--- src/rtl/pwm_deadtime_gen_pkg.sv ---
// Shared definitions for the dead-time generator: per-channel FSM state
// encodings and default widths.
package pwm_defs;

  localparam int CHANNELS_DEF = 3;
  localparam int DT_WIDTH_DEF = 8;

  typedef enum logic [2:0] {
    ST_OFF  = 3'd0,
    ST_DT_H = 3'd1,
    ST_HIGH = 3'd2,
    ST_DT_L = 3'd3,
    ST_LOW  = 3'd4
  } state_t;

endpackage

--- src/rtl/pwm_deadtime_gen_if.sv ---
// Control/status bundle between the PWM stage, the fault source and the
// dead-time generator. The generator is the slave side.
interface pwm_deadtime_if
  import pwm_defs::*;
#(
  parameter int CHANNELS = CHANNELS_DEF,
  parameter int DT_WIDTH = DT_WIDTH_DEF
);

  logic                enable;
  logic [CHANNELS-1:0] pwm_in;
  logic [DT_WIDTH-1:0] dead_time;
  logic                fault_n;
  logic                fault_clear;
  logic [CHANNELS-1:0] hs_out;
  logic [CHANNELS-1:0] ls_out;
  logic                fault_latched;

  modport master (
    output enable, pwm_in, dead_time, fault_n, fault_clear,
    input  hs_out, ls_out, fault_latched
  );

  modport slave (
    input  enable, pwm_in, dead_time, fault_n, fault_clear,
    output hs_out, ls_out, fault_latched
  );

endinterface

--- src/rtl/pwm_deadtime_gen_channel.sv ---
// One complementary gate-drive channel: a five-state FSM with a dead-time
// down-counter. hs and ls come from flops loaded with the decode of the next
// state, so they can never be high together.
//
//   state   | meaning
//   --------+-----------------------------------------------
//   OFF     | both switches off (reset, disabled or faulted)
//   DT_H    | dead time before turning the high side on
//   HIGH    | high side driven
//   DT_L    | dead time before turning the low side on
//   LOW     | low side driven
module pwm_deadtime_channel
  import pwm_defs::*;
#(
  parameter int DT_WIDTH = DT_WIDTH_DEF
) (
  input  logic                clk,
  input  logic                rst,
  input  logic                kill,
  input  logic                pwm,
  input  logic [DT_WIDTH-1:0] dead_time,
  output logic                hs,
  output logic                ls
);

  localparam logic [DT_WIDTH-1:0] CNT_ONE = DT_WIDTH'(1);

  state_t              state_q, state_d;
  logic [DT_WIDTH-1:0] cnt_q, cnt_d;
  logic                hs_q, hs_d;
  logic                ls_q, ls_d;

  // State, counter and drive registers.
  always_ff @(posedge clk or posedge rst) begin
    if (rst) begin
      state_q <= ST_OFF;
      cnt_q   <= '0;
      hs_q    <= 1'b0;
      ls_q    <= 1'b0;
    end else begin
      state_q <= state_d;
      cnt_q   <= cnt_d;
      hs_q    <= hs_d;
      ls_q    <= ls_d;
    end
  end

  // Next-state logic; kill overrides everything. An abort during a dead time
  // returns to the side just released, since the other side was never driven.
  always_comb begin
    state_d = state_q;
    cnt_d   = cnt_q;
    if (kill) begin
      state_d = ST_OFF;
    end else begin
      case (state_q)
        ST_OFF: begin
          state_d = pwm ? ST_DT_H : ST_DT_L;
          cnt_d   = dead_time;
        end
        ST_HIGH: begin
          if (!pwm) begin
            state_d = ST_DT_L;
            cnt_d   = dead_time;
          end
        end
        ST_LOW: begin
          if (pwm) begin
            state_d = ST_DT_H;
            cnt_d   = dead_time;
          end
        end
        ST_DT_L: begin
          if (pwm)                  state_d = ST_HIGH;
          else if (cnt_q <= CNT_ONE) state_d = ST_LOW;
          else                      cnt_d   = cnt_q - CNT_ONE;
        end
        ST_DT_H: begin
          if (!pwm)                 state_d = ST_LOW;
          else if (cnt_q <= CNT_ONE) state_d = ST_HIGH;
          else                      cnt_d   = cnt_q - CNT_ONE;
        end
        default: state_d = ST_OFF;
      endcase
    end
    hs_d = (state_d == ST_HIGH);
    ls_d = (state_d == ST_LOW);
  end

  assign hs = hs_q;
  assign ls = ls_q;

endmodule

--- src/rtl/pwm_deadtime_gen.sv ---
// Complementary gate-drive generator: fault synchronizer and sticky fault
// latch, a shared kill term, and one dead-time channel per PWM input.
module pwm_deadtime_gen
  import pwm_defs::*;
#(
  parameter int CHANNELS = CHANNELS_DEF,
  parameter int DT_WIDTH = DT_WIDTH_DEF
) (
  input  logic           clk,
  input  logic           rst,
  pwm_deadtime_if.slave  bus
);

  logic sync1_q, sync1_d;
  logic f_sync_q, f_sync_d;
  logic fault_q, fault_d;
  logic kill;

  logic [CHANNELS-1:0] hs_vec;
  logic [CHANNELS-1:0] ls_vec;

  // Two-flop synchronizer for the asynchronous fault input plus the latch.
  // Synchronizer resets to 1 so reset itself does not look like a fault.
  always_ff @(posedge clk or posedge rst) begin
    if (rst) begin
      sync1_q  <= 1'b1;
      f_sync_q <= 1'b1;
      fault_q  <= 1'b0;
    end else begin
      sync1_q  <= sync1_d;
      f_sync_q <= f_sync_d;
      fault_q  <= fault_d;
    end
  end

  // Latch sets while the synchronized fault is low; a clear is honoured only
  // when the fault has already gone away, so set always wins.
  always_comb begin
    sync1_d  = bus.fault_n;
    f_sync_d = sync1_q;
    fault_d  = !f_sync_q || (fault_q && !(bus.fault_clear && f_sync_q));
    kill     = !bus.enable || fault_q || !f_sync_q;
  end

  for (genvar g = 0; g < CHANNELS; g++) begin : g_ch
    pwm_deadtime_channel #(
      .DT_WIDTH (DT_WIDTH)
    ) u_ch (
      .clk       (clk),
      .rst       (rst),
      .kill      (kill),
      .pwm       (bus.pwm_in[g]),
      .dead_time (bus.dead_time),
      .hs        (hs_vec[g]),
      .ls        (ls_vec[g])
    );
  end

  assign bus.hs_out        = hs_vec;
  assign bus.ls_out        = ls_vec;
  assign bus.fault_latched = fault_q;

endmodule

--- src/flat_wrapper.sv ---
// flat-port wrapper written by rule: the top's interface ports become plain ports
module pwm_deadtime_gen_flat import pwm_defs::*;
#(
  parameter int CHANNELS = CHANNELS_DEF,
  parameter int DT_WIDTH = DT_WIDTH_DEF
)
  (clk, rst, bus_enable, bus_pwm_in, bus_dead_time, bus_fault_n, bus_fault_clear, bus_hs_out, bus_ls_out, bus_fault_latched);
  pwm_deadtime_if #(.CHANNELS(CHANNELS), .DT_WIDTH(DT_WIDTH)) bus_i ();
  input  logic clk;
  input  logic rst;
  input wire logic [$bits(bus_i.enable)-1:0] bus_enable;
  input wire logic [$bits(bus_i.pwm_in)-1:0] bus_pwm_in;
  input wire logic [$bits(bus_i.dead_time)-1:0] bus_dead_time;
  input wire logic [$bits(bus_i.fault_n)-1:0] bus_fault_n;
  input wire logic [$bits(bus_i.fault_clear)-1:0] bus_fault_clear;
  output wire logic [$bits(bus_i.hs_out)-1:0] bus_hs_out;
  output wire logic [$bits(bus_i.ls_out)-1:0] bus_ls_out;
  output wire logic [$bits(bus_i.fault_latched)-1:0] bus_fault_latched;
  assign bus_i.enable = bus_enable;
  assign bus_i.pwm_in = bus_pwm_in;
  assign bus_i.dead_time = bus_dead_time;
  assign bus_i.fault_n = bus_fault_n;
  assign bus_i.fault_clear = bus_fault_clear;
  assign bus_hs_out = bus_i.hs_out;
  assign bus_ls_out = bus_i.ls_out;
  assign bus_fault_latched = bus_i.fault_latched;
  pwm_deadtime_gen #(.CHANNELS(CHANNELS), .DT_WIDTH(DT_WIDTH)) u_core (.clk(clk), .rst(rst), .bus(bus_i));
endmodule
--- config.mk ---
export PLATFORM = asap7
export DESIGN_NAME = pwm_deadtime_gen_flat
export DESIGN_NICKNAME = d
export VERILOG_FILES = /design/src/rtl/pwm_deadtime_gen_pkg.sv /design/src/rtl/pwm_deadtime_gen_if.sv /design/src/rtl/pwm_deadtime_gen_channel.sv /design/src/rtl/pwm_deadtime_gen.sv /design/src/flat_wrapper.sv
export SDC_FILE = /design/constraint.sdc
export NUM_CORES = 1
export LEC_CHECK = 0
export BUFFER_PORTS_ARGS = -buffer_cell BUFx3_ASAP7_75t_R
export CELL_PAD_IN_SITES_DETAIL_PLACEMENT = 0
export CELL_PAD_IN_SITES_GLOBAL_PLACEMENT = 2
export CORE_MARGIN = 3
export CORE_UTILIZATION = 37
export CORNER = WC
export CTS_CLUSTER_DIAMETER = 25
export DETAILED_ROUTE_END_ITERATION = 10
export PLACE_DENSITY = 0.87
export SLEW_MARGIN = 20
export SYNTH_ARGS = -nofsm -noshare
export SYNTH_HDL_FRONTEND = slang
export SYNTH_HIERARCHICAL = 1
export SYNTH_MINIMUM_KEEP_SIZE = 0
export SYNTH_SLANG_ARGS = --single-unit
--- constraint.sdc ---
# times in ps, capacitances in fF
create_clock -name clk -period 440 [get_ports clk]
set_input_delay 0 -clock clk [delete_from_list [all_inputs] [get_ports clk]]
set_output_delay 0 -clock clk [all_outputs]
set_load 0.5 [all_outputs]
==> summary.txt, run 1 <==
Crit Path Category = flip-flop to flip-flop
Fin nets = 433
Grt M3 use = 8.33%
Cell Area, Placed = 48.7 sq um
GRT Resource Usage Total = 4.26%
Synth top area share = 34.0%
Leakage = 537 nW
Primary FF master, synth = DFFASRHQNx1
Final Max Tran Viols = 0
Rows = 39
Post-route cell area = 51.9 sq um
Min Tclk post-route = 422 ps
Initial DRC count = 148
Pwr Density = 3840 nW/um^2
Gate Count Post-Synth = 320
Yosys cell types = 39
Layout Cells excl Fill = 496
Gr ovfl total = 0
Async S/R FF share, synth = 100%
DRT antenna net count = 0
Worst Tran Pin Value = 181 ps
CTS tree = built
Startpoint Class = flip-flop
Fin crit share = 96.0%
# IOs = 23
WL/cell = 2.04 um
IO buf count = 22
Post-route DRC = 0
Avg Inst Size Synth = 0.136 sq um
Final setup vio count = 0
CTS root buffer = BUFx4
Synth area leaders = DFFASRHQNx1 (34%), AND3x1 (5.4%), INVx1 (5.4%)
DIE AREA = 284 sq um
Detailed Place HPWL = 740 um
RSZ-0062 raised after global routing = false
CP arrival = 477 ps
CTS sink cnt = 39
Initial Utilization = 38.3%
Seq cells post-synth = 39
Post-synthesis sequential area ratio = 34.0%
Max_cap viols = 0
GR peak layer = M2
# placed instances = 458
Fmax = 2370 MHz
Element type at the critical path end = flip-flop
Routed wire length = 1010 um
Horiz. Die Dim = 16.8 um
Vias in the first global route = 3193
Vias post-DR = 3475
Core Footprint = 114 sq um
Mapped Area = 43.5 sq um
Share of post-route cells with drive strength above 1 = 35.6%
# diodes = 0
Clock Latency Late Sink = 82 ps
TritonCTS Buffers = 5
First-pass GRT wire length = 1600 um
Ys Warns = 36
Final hold slack = 1.63 ps
Worst relative slew slack = 43.3%
Clock-pin slew on the worst setup and hold paths = 37 ps
Outcome = finished, final reports clean
RePlAce Congestion = 0.546
Clock buffer depth = 2
Clk_skew = 5.11 ps
CP Max Fanout = 13
Pin count of the biggest net entering global routing = 17
M4 Usage GRT = 1.32%
Hold crit path type = input pin to flip-flop
Final core occ = 45.6%
Cell accounting for the most synthesized area = DFFASRHQNx1
Final Hold Viols = 0
Design Power = 0.199 mW
Layout area overhead = 19.2%
M2 Track Usage GR = 9.61%
Worst VDD drop = 1.37 mV
Crit path required time = 494 ps
Total iterations of the first detailed-routing run = 4
# H-tree levels = 2
Via-to-Cell Ratio = 7.01
Die Y = 16.8 um
[synthesized netlist by cell type (all sizes together) (4+ instances only)]
cell type   n
OA211      11
BUF        19
AND3       29
AND4        9
AOI22       5
AOI21      10
OAI21       5
OR4         4
TIEHI       4
OA21       12
AO221      13
INV        60
AO22        8
NAND2       9
OR3        13
AO21       22
AND2        9
AOI211      7
DFFASRHQN  39
OAI22       5
AOI221     11
[path summary, 6_finish.rpt]
kind                                     startpoint  slack [ps]                            to  cells past startpoint
setup / recovery           u_core/bus.fault_latched          18  u_core/g_ch[1].u_ch/cnt_q[5]                      6
hold / removal                        bus_pwm_in[2]           2        u_core/g_ch[2].u_ch/ls                      5
setup reg to reg           u_core/bus.fault_latched          18  u_core/g_ch[1].u_ch/cnt_q[5]                      6
hold reg to reg                     u_core/f_sync_d          65               u_core/f_sync_q                      1
max in group asynchronous                       rst         351  u_core/g_ch[0].u_ch/cnt_q[7]                      5
min in group asynchronous                       rst          22               u_core/f_sync_q                      6
[through the flow]
step / setup TNS (ps) / setup slack [ps]
4_1_cts: 0 / 8.24
5_1_grt: 0 / 7.73
3_3_place_gp: 0 / 5.91
6_report: 0 / 17.5
2_1_floorplan: 0 / 0.832
3_5_place_dp: -2.27 / -1.30
[sequential cells by signal, summed over array words and instances, names as in the netlist]
| register | cells |
|---|---|
| u_core/f_sync_q | 1 |
| u_core/bus.fault_latched | 1 |
| u_core/g_ch.u_ch/ls | 3 |
| u_core/f_sync_d | 1 |
| u_core/g_ch.u_ch/hs | 3 |
| u_core/g_ch.u_ch/state_q | 6 |
| u_core/g_ch.u_ch/cnt_q | 24 |
[cells in the final DEF, fill, tap and decap left out, drive strengths merged, types with 12 or more instances in the layout]
| cell type | Yosys | layout |
|---|---|---|
| AO221 | 13 | 13 |
| OR3 | 13 | 13 |
| AND3 | 29 | 29 |
| INV | 60 | 60 |
| OA21 | 12 | 12 |
| TIEHI | 4 | 39 |
| AO21 | 22 | 22 |
| BUF | 19 | 82 |
| DFFASRHQN | 39 | 39 |
[critical path, cell delays in order, from the launching register on]
cell and delay (ps):
DFFASRHQNx1 97, INVx3 15, OR3x2 72, BUFx3 54
OA33x2 82, INVx5 24, AO221x2 45
[where the power goes]
group / internal, mW / switching (mW)
Combinational: 0.0300 / 0.0311
Sequential: 0.0701 / 0.00961
Clock: 0.0297 / 0.0281
[timing repair]
action                                  CTS  global route
gates resized for setup                   1             1
endpoints found under the hold margin    72             0
hold buffers                             30             0
endpoints found under the setup margin    3             4
setup buffers                             0             0
[cell families after synthesis]
family	synth area share, %
buffers and inverters	12.2
other	0.402
XOR/XNOR	2.21
AND/OR/NAND/NOR	17.1
flip-flops	34.0
AO/OA/AOI/OAI	34.1
[layout make-up]
class	instances	area, sq um
sequential	39	14.8
inverter	60	3.08
clock buffer	8	0.933
timing repair buffer	74	5.85
tie	39	1.71
fill	596	61.8
tap	78	2.27
multi-input combinational	198	23.3
[per-layer routing]
metal / wire, um / vias to the layer above / share of wire, %
M1: - / 1320 / -
M2: 385 / 1906 / 38
M3: 496 / 221 / 49
M4: 86 / 28 / 8.5
M5: 43 / 0 / 4.3
M6: 0 / 0 / 0
M7: 0 / - / 0
Note: power is estimated with default switching activity, not from simulation.
==> run 2, diff against run 1 <==
Settings changed: MAX_ROUTING_LAYER set to M5.
==> summary.txt, run 2 (same netlist as run 1, synthesis figures left out) <==
HP Start = bus_dead_time[1]
Max reg flops = 24 (unchanged)
Detailed Place HPWL = 751 um (+1.4%)
Clock buffer depth = 2 (unchanged)
RSZ-0062 raised after global routing = false
Worst relative slew slack = 44.1% (+0.79 points)
Pwr Density = 3790 nW/um^2 (-1.3%)
Post-CTS setup repair buffer count = 0 (unchanged)
Crit-path slowest cell = DFFASRHQNx1
CP arrival = 472 ps (-5 ps)
Worst Hold Path EP = u_core/g_ch[2].u_ch/cnt_q[1]
Clock-pin slew on the worst setup and hold paths = 36 ps (about the same)
Pin count of the biggest net entering global routing = 17 (unchanged)
Horiz. Die Dim = 16.8 um (unchanged)
GRT Resource Usage Total = 5.59% (+1.3 points)
Most frequent cells in the layout = INVx1 (54), BUFx2 (50), DFFASRHQNx1 (39), TIEHIx1 (39), AND3x1 (27)
Fmax = 2390 MHz (+1.1%)
WL/cell = 2.05 um (+0.80%)
CTS sink cnt = 39 (unchanged)
DIE AREA = 284 sq um (unchanged)
RePlAce Congestion = 0.602 (+10%)
M2 Wirelength = 393 um (+2.1%)
Clock Latency Late Sink = 82 ps (about the same)
Layout area overhead = 18.9%
Biggest register = u_core/g_ch.u_ch/cnt_q
Element type at the critical path end = flip-flop
First-pass GRT wire length = 1610 um (+0.75%)
Via-to-Cell Ratio = 7.09 (+1.3%)
Vias in the first global route = 3154 (-1.2%)
Crit Path Category = flip-flop to flip-flop
IO buf count = 22 (unchanged)
Final hold slack = 3.65 ps (+2.02 ps)
CTS tree = built
Fin nets = 432 (-0.23%)
Startpoint Class = flip-flop
Max_cap viols = 0 (unchanged)
Worst Tran Pin Value = 179 ps (-2.53 ps)
WP buf/inv = 3 (unchanged)
R2R cell count = 6 (unchanged)
Initial Utilization = 38.3% (unchanged)
# H-tree levels = 2 (unchanged)
Rows = 39 (unchanged)
Post-route DRC = 0 (unchanged)
Core Footprint = 114 sq um (unchanged)
Reg2reg start = u_core/bus.fault_latched
Design Power = 0.196 mW (-1.6%)
Share of post-route cells with drive strength above 1 = 35.5% (-0.15 points)
Worst R2R Setup Slack = 22 ps (+5 ps)
Routed wire length = 1020 um (+0.59%)
Total iterations of the first detailed-routing run = 4 (unchanged)
Final Hold Viols = 0 (unchanged)
TNS Setup = 0 ps (unchanged)
TritonCTS Buffers = 5 (unchanged)
Worst VDD drop = 1.42 mV (+3.5%)
Outcome = finished, final reports clean
Initial DRC count = 88 (-41%)
Hold crit path type = input pin to flip-flop
DR WL M3 = 495 um (-0.20%)
# IOs = 23 (unchanged)
Leakage = 534 nW (-0.44%)
Crit path max-delay family = compound AO/OA/AOI/OAI gates
Max stage delay on crit path = 98 ps (about the same)
Length of routed M4 wiring = 85 um (-1.2%)
Vias post-DR = 3512 (+1.1%)
Clk_skew = 5.12 ps (+0.0105 ps)
DRT antenna net count = 0 (unchanged)
# diodes = 0 (unchanged)
CTS root buffer = BUFx4
Reg2reg end = u_core/g_ch[1].u_ch/cnt_q[5]
Gr ovfl total = 0 (unchanged)
Hold Crit Depth = 5 (unchanged)
Die Y = 16.8 um (unchanged)
Fin crit share = 95.0% (-1.0 points)
Commonest non-fill, non-tap cell in the layout = INVx1
Min Tclk post-route = 418 ps (-4.50 ps)
CP Max Fanout = 13 (unchanged)
Final setup vio count = 0 (unchanged)
Crit path required time = 494 ps (about the same)
Final Max Tran Viols = 0 (unchanged)
Critical-path cell list = INVx3, OR3x2, BUFx3, OA33x2, INVx5, AO221x2
Largest regs = u_core/g_ch.u_ch/cnt_q: 24 flops, u_core/g_ch.u_ch/state_q: 6 flops
==> run 2: what timing repair did <==
item	CTS	global route
hold buffers	29	0
setup endpoints to repair	2	2
pin swaps	0	0
resized for setup	1	1
hold endpoints to repair	74	0
==> run 2: report_power, final <==
| group | internal, mW | switching [mW] | leakage, nW |
|---|---|---|---|
| clock network | 0.0269 | 0.0278 | 14.4 |
| registers | 0.0701 | 0.00961 | 86.0 |
| logic | 0.0299 | 0.0310 | 434 |
| total | 0.127 | 0.0685 | 534 |
==> run 2: area by class of cell <==
cell class	instances	area, sq um
fill	606	62.0
clock buffer	8	0.860
timing repair buffer	73	5.77
inverter	60	3.08
tie	39	1.71
tap	78	2.27
multi-input combinational	198	23.3
sequential	39	14.8
==> run 2: worst register-to-register path: cells and delay by family, from the launching register on <==
kind / cells / stage delay, ps
buf+inv: 3 / 94
simple gates: 1 / 72
compound gates: 2 / 128
flops: 1 / 98
==> run 2: worst max path at each step <==
stage,from,endpoint,slack (ps),cells after the start
floorplan,u_core/bus.fault_latched,u_core/g_ch[0].u_ch/cnt_q[2],0.8,7
global placement,u_core/bus.fault_latched,u_core/g_ch[1].u_ch/cnt_q[2],6,6
detailed placement,u_core/bus.fault_latched,u_core/g_ch[1].u_ch/cnt_q[5],1,6
CTS,u_core/bus.fault_latched,u_core/g_ch[1].u_ch/cnt_q[5],9,6
global route,u_core/bus.fault_latched,u_core/g_ch[1].u_ch/cnt_q[5],9,6
finish,u_core/bus.fault_latched,u_core/g_ch[1].u_ch/cnt_q[5],22,6
==> run 2: routing by layer <==
| metal | part of all wire (%) | GRT usage [%] |
|---|---|---|
| M2 | 39 | 9.80 |
| M3 | 49 | 8.26 |
| M4 | 8.4 | 1.22 |
| M5 | 4.1 | 1.59 |
| M6 | 0 | - |
| M7 | 0 | - |
==> run 2: stage by stage <==
step | area [sq um] | std cells | util (%) | setup WS (ps)
after global routing | 51.7 | 495 | 45.5 | 9.22
final | 51.7 | 495 | 45.5 | 22.0
after floorplan | 45.1 | 355 | - | 0.832
after CTS | 51.7 | 495 | 45.5 | 9.48
after global placement | 48.7 | 458 | 42.8 | 5.79
after detailed placement | 48.7 | 458 | 42.8 | 1.19
==> run 3, diff against run 2 <==
Settings changed: CELL_PAD_IN_SITES_DETAIL_PLACEMENT 0 to 2, GPL_TIMING_DRIVEN set to 0.
==> summary.txt, run 3 (same netlist as run 1, synthesis figures left out) <==
Pwr Density = 3800 nW/um^2 (+0.28%)
CTS sink cnt = 39 (unchanged)
Clock buffer depth = 2 (unchanged)
Worst VDD drop = 1.57 mV (+10%)
IO buf count = 22 (unchanged)
RePlAce Congestion = 0.607 (+0.78%)
Vias post-DR = 3590 (+2.2%)
Hold Crit Depth = 5 (unchanged)
Fmax = 2320 MHz (-3.2%)
# placed instances = 455 (-0.66%)
# H-tree levels = 2 (unchanged)
Initial Utilization = 38.3% (unchanged)
# diodes = 0 (unchanged)
Worst Hold Path EP = u_core/g_ch[2].u_ch/cnt_q[6]
Clock Latency Late Sink = 81 ps (about the same)
Uppermost routed layer = M5
Final Hold Viols = 0 (unchanged)
CTS root buffer = BUFx4
Hold crit path type = input pin to flip-flop
Fin crit share = 98.1% (+3.1 points)
Worst setup startpoint = u_core/bus.fault_latched
Worst R2R Setup Slack = 8 ps (-14 ps)
TritonCTS Buffers = 5 (unchanged)
TNS Setup = 0 ps (unchanged)
Max_cap viols = 0 (unchanged)
Length of routed M4 wiring = 73 um (-14%)
Die Y = 16.8 um (unchanged)
DR WL M3 = 601 um (+21%)
Worst Tran Pin Value = 176 ps (-3.08 ps)
GRT Resource Usage Total = 6.28% (+0.69 points)
Final Max Tran Viols = 0 (unchanged)
Layout Cells excl Fill = 503 (+1.6%)
Crit Path Category = flip-flop to flip-flop
Reg2reg start = u_core/bus.fault_latched
Core Footprint = 114 sq um (unchanged)
Pin count of the biggest net entering global routing = 13 (-4)
Via-to-Cell Ratio = 7.14 (+0.60%)
FILL cells = 769 (+27%)
M2 Wirelength = 444 um (+13%)
Final core occ = 46.9% (+1.4 points)
Share of post-route cells with drive strength above 1 = 36.7% (+1.2 points)
Vias in the first global route = 3452 (+9.4%)
Leakage = 595 nW (+11%)
Outcome = finished, final reports clean
DIE AREA = 284 sq um (unchanged)
Reg2reg end = u_core/g_ch[0].u_ch/cnt_q[2]
Cell Area, Placed = 49.3 sq um (+1.1%)
DRT antenna net count = 0 (unchanged)
Commonest non-fill, non-tap cell in the layout = INVx1
Worst relative slew slack = 45.1% (+0.96 points)
Clk_skew = 5.15 ps (+0.0230 ps)
CP Max Fanout = 7 (-6)
Setup ws final = 8.35 ps (-13.7 ps)
CTS tree = built
Crit path required time = 495 ps (+2 ps)
Most frequent cells in the layout = INVx1 (54), BUFx2 (45), DFFASRHQNx1 (39), TIEHIx1 (39), AND3x1 (27)
Clock-pin slew on the worst setup and hold paths = 37 ps (about the same)
WL/cell = 2.29 um (+11%)
Final hold slack = 7.91 ps (+4.27 ps)
Design Power = 0.203 mW (+3.4%)
Largest regs = u_core/g_ch.u_ch/cnt_q: 24 flops, u_core/g_ch.u_ch/state_q: 6 flops
Layout area overhead = 22.5%
Detailed Place HPWL = 820 um (+9.3%)
Post-route DRC = 0 (unchanged)
Max reg flops = 24 (unchanged)
R2R cell count = 7 (+1)
Min Tclk post-route = 432 ps (+13.7 ps)
Routed wire length = 1150 um (+13%)
Post-route cell area = 53.3 sq um (+3.1%)
Worst slack, placed = -37.7 ps (-38.9 ps)
Fin nets = 440 (+1.9%)
Total iterations of the first detailed-routing run = 4 (unchanged)
# IOs = 23 (unchanged)
Rows = 39 (unchanged)
Biggest register = u_core/g_ch.u_ch/cnt_q
Gr ovfl total = 0 (unchanged)
HP Start = bus_dead_time[6]
Startpoint Class = flip-flop
Element type at the critical path end = flip-flop
Horiz. Die Dim = 16.8 um (unchanged)
Initial DRC count = 89 (+1.1%)
Final setup vio count = 0 (unchanged)
First-pass GRT wire length = 1810 um (+12%)
CP arrival = 487 ps (+15 ps)
[run 3: how the worst max path moves through the flow]
stage / cells past startpoint / slack [ps] / to
final: 7 / 8 / u_core/g_ch[0].u_ch/cnt_q[2]
after global routing: 8 / -0.3 / u_core/g_ch[2].u_ch/cnt_q[2]
after CTS: 8 / 0.3 / u_core/g_ch[2].u_ch/cnt_q[2]
after detailed placement: 7 / -38 / u_core/g_ch[0].u_ch/cnt_q[5]
after global placement: 7 / -38 / u_core/g_ch[0].u_ch/cnt_q[3]
after floorplan: 7 / 0.8 / u_core/g_ch[0].u_ch/cnt_q[2]
[run 3: cell type report]
class	count	area (sq um)	area share (%)
multi-input cells	198	23.3	43.6
flip-flops and latches	39	14.8	27.7
repair buffers	62	4.94	9.27
inverters	60	3.09	5.80
plain buffers	19	2.30	4.32
well taps	78	2.27	4.27
tie cells	39	1.71	3.20
clock buffers	7	0.889	1.67
clock inverters	1	0.0729	0.137
[run 3: report_power, final]
part	total (mW)	switching (mW)	leakage [nW]	internal, mW
Clock	0.0588	0.0286	16.9	0.0302
Sequential	0.0825	0.0123	86.0	0.0701
Combinational	0.0614	0.0298	492	0.0311
[run 3: routing by layer]
metal | vias up | track usage (%)
M1 | 1334 | -
M2 | 2079 | 10.3
M3 | 155 | 10.5
M4 | 22 | 1.09
M5 | 0 | 1.19
M6 | 0 | -
M7 | - | -
[run 3: critical path: stages (launching register included)]
cell and delay [ps]:
DFFASRHQNx1 97, INVx3 17, OR3x2 67, BUFx6f 36, OR3x1 45, OA33x2 73
INVx5 24, AO221x2 45
[run 3: repair_timing]
action | in CTS | in global routing
gates resized for setup | 4 | 0
setup buffers | 6 | 4
setup endpoints to repair | 19 | 8
pin swaps | 3 | 1
hold buffers | 29 | 1
endpoints found under the hold margin | 70 | 1
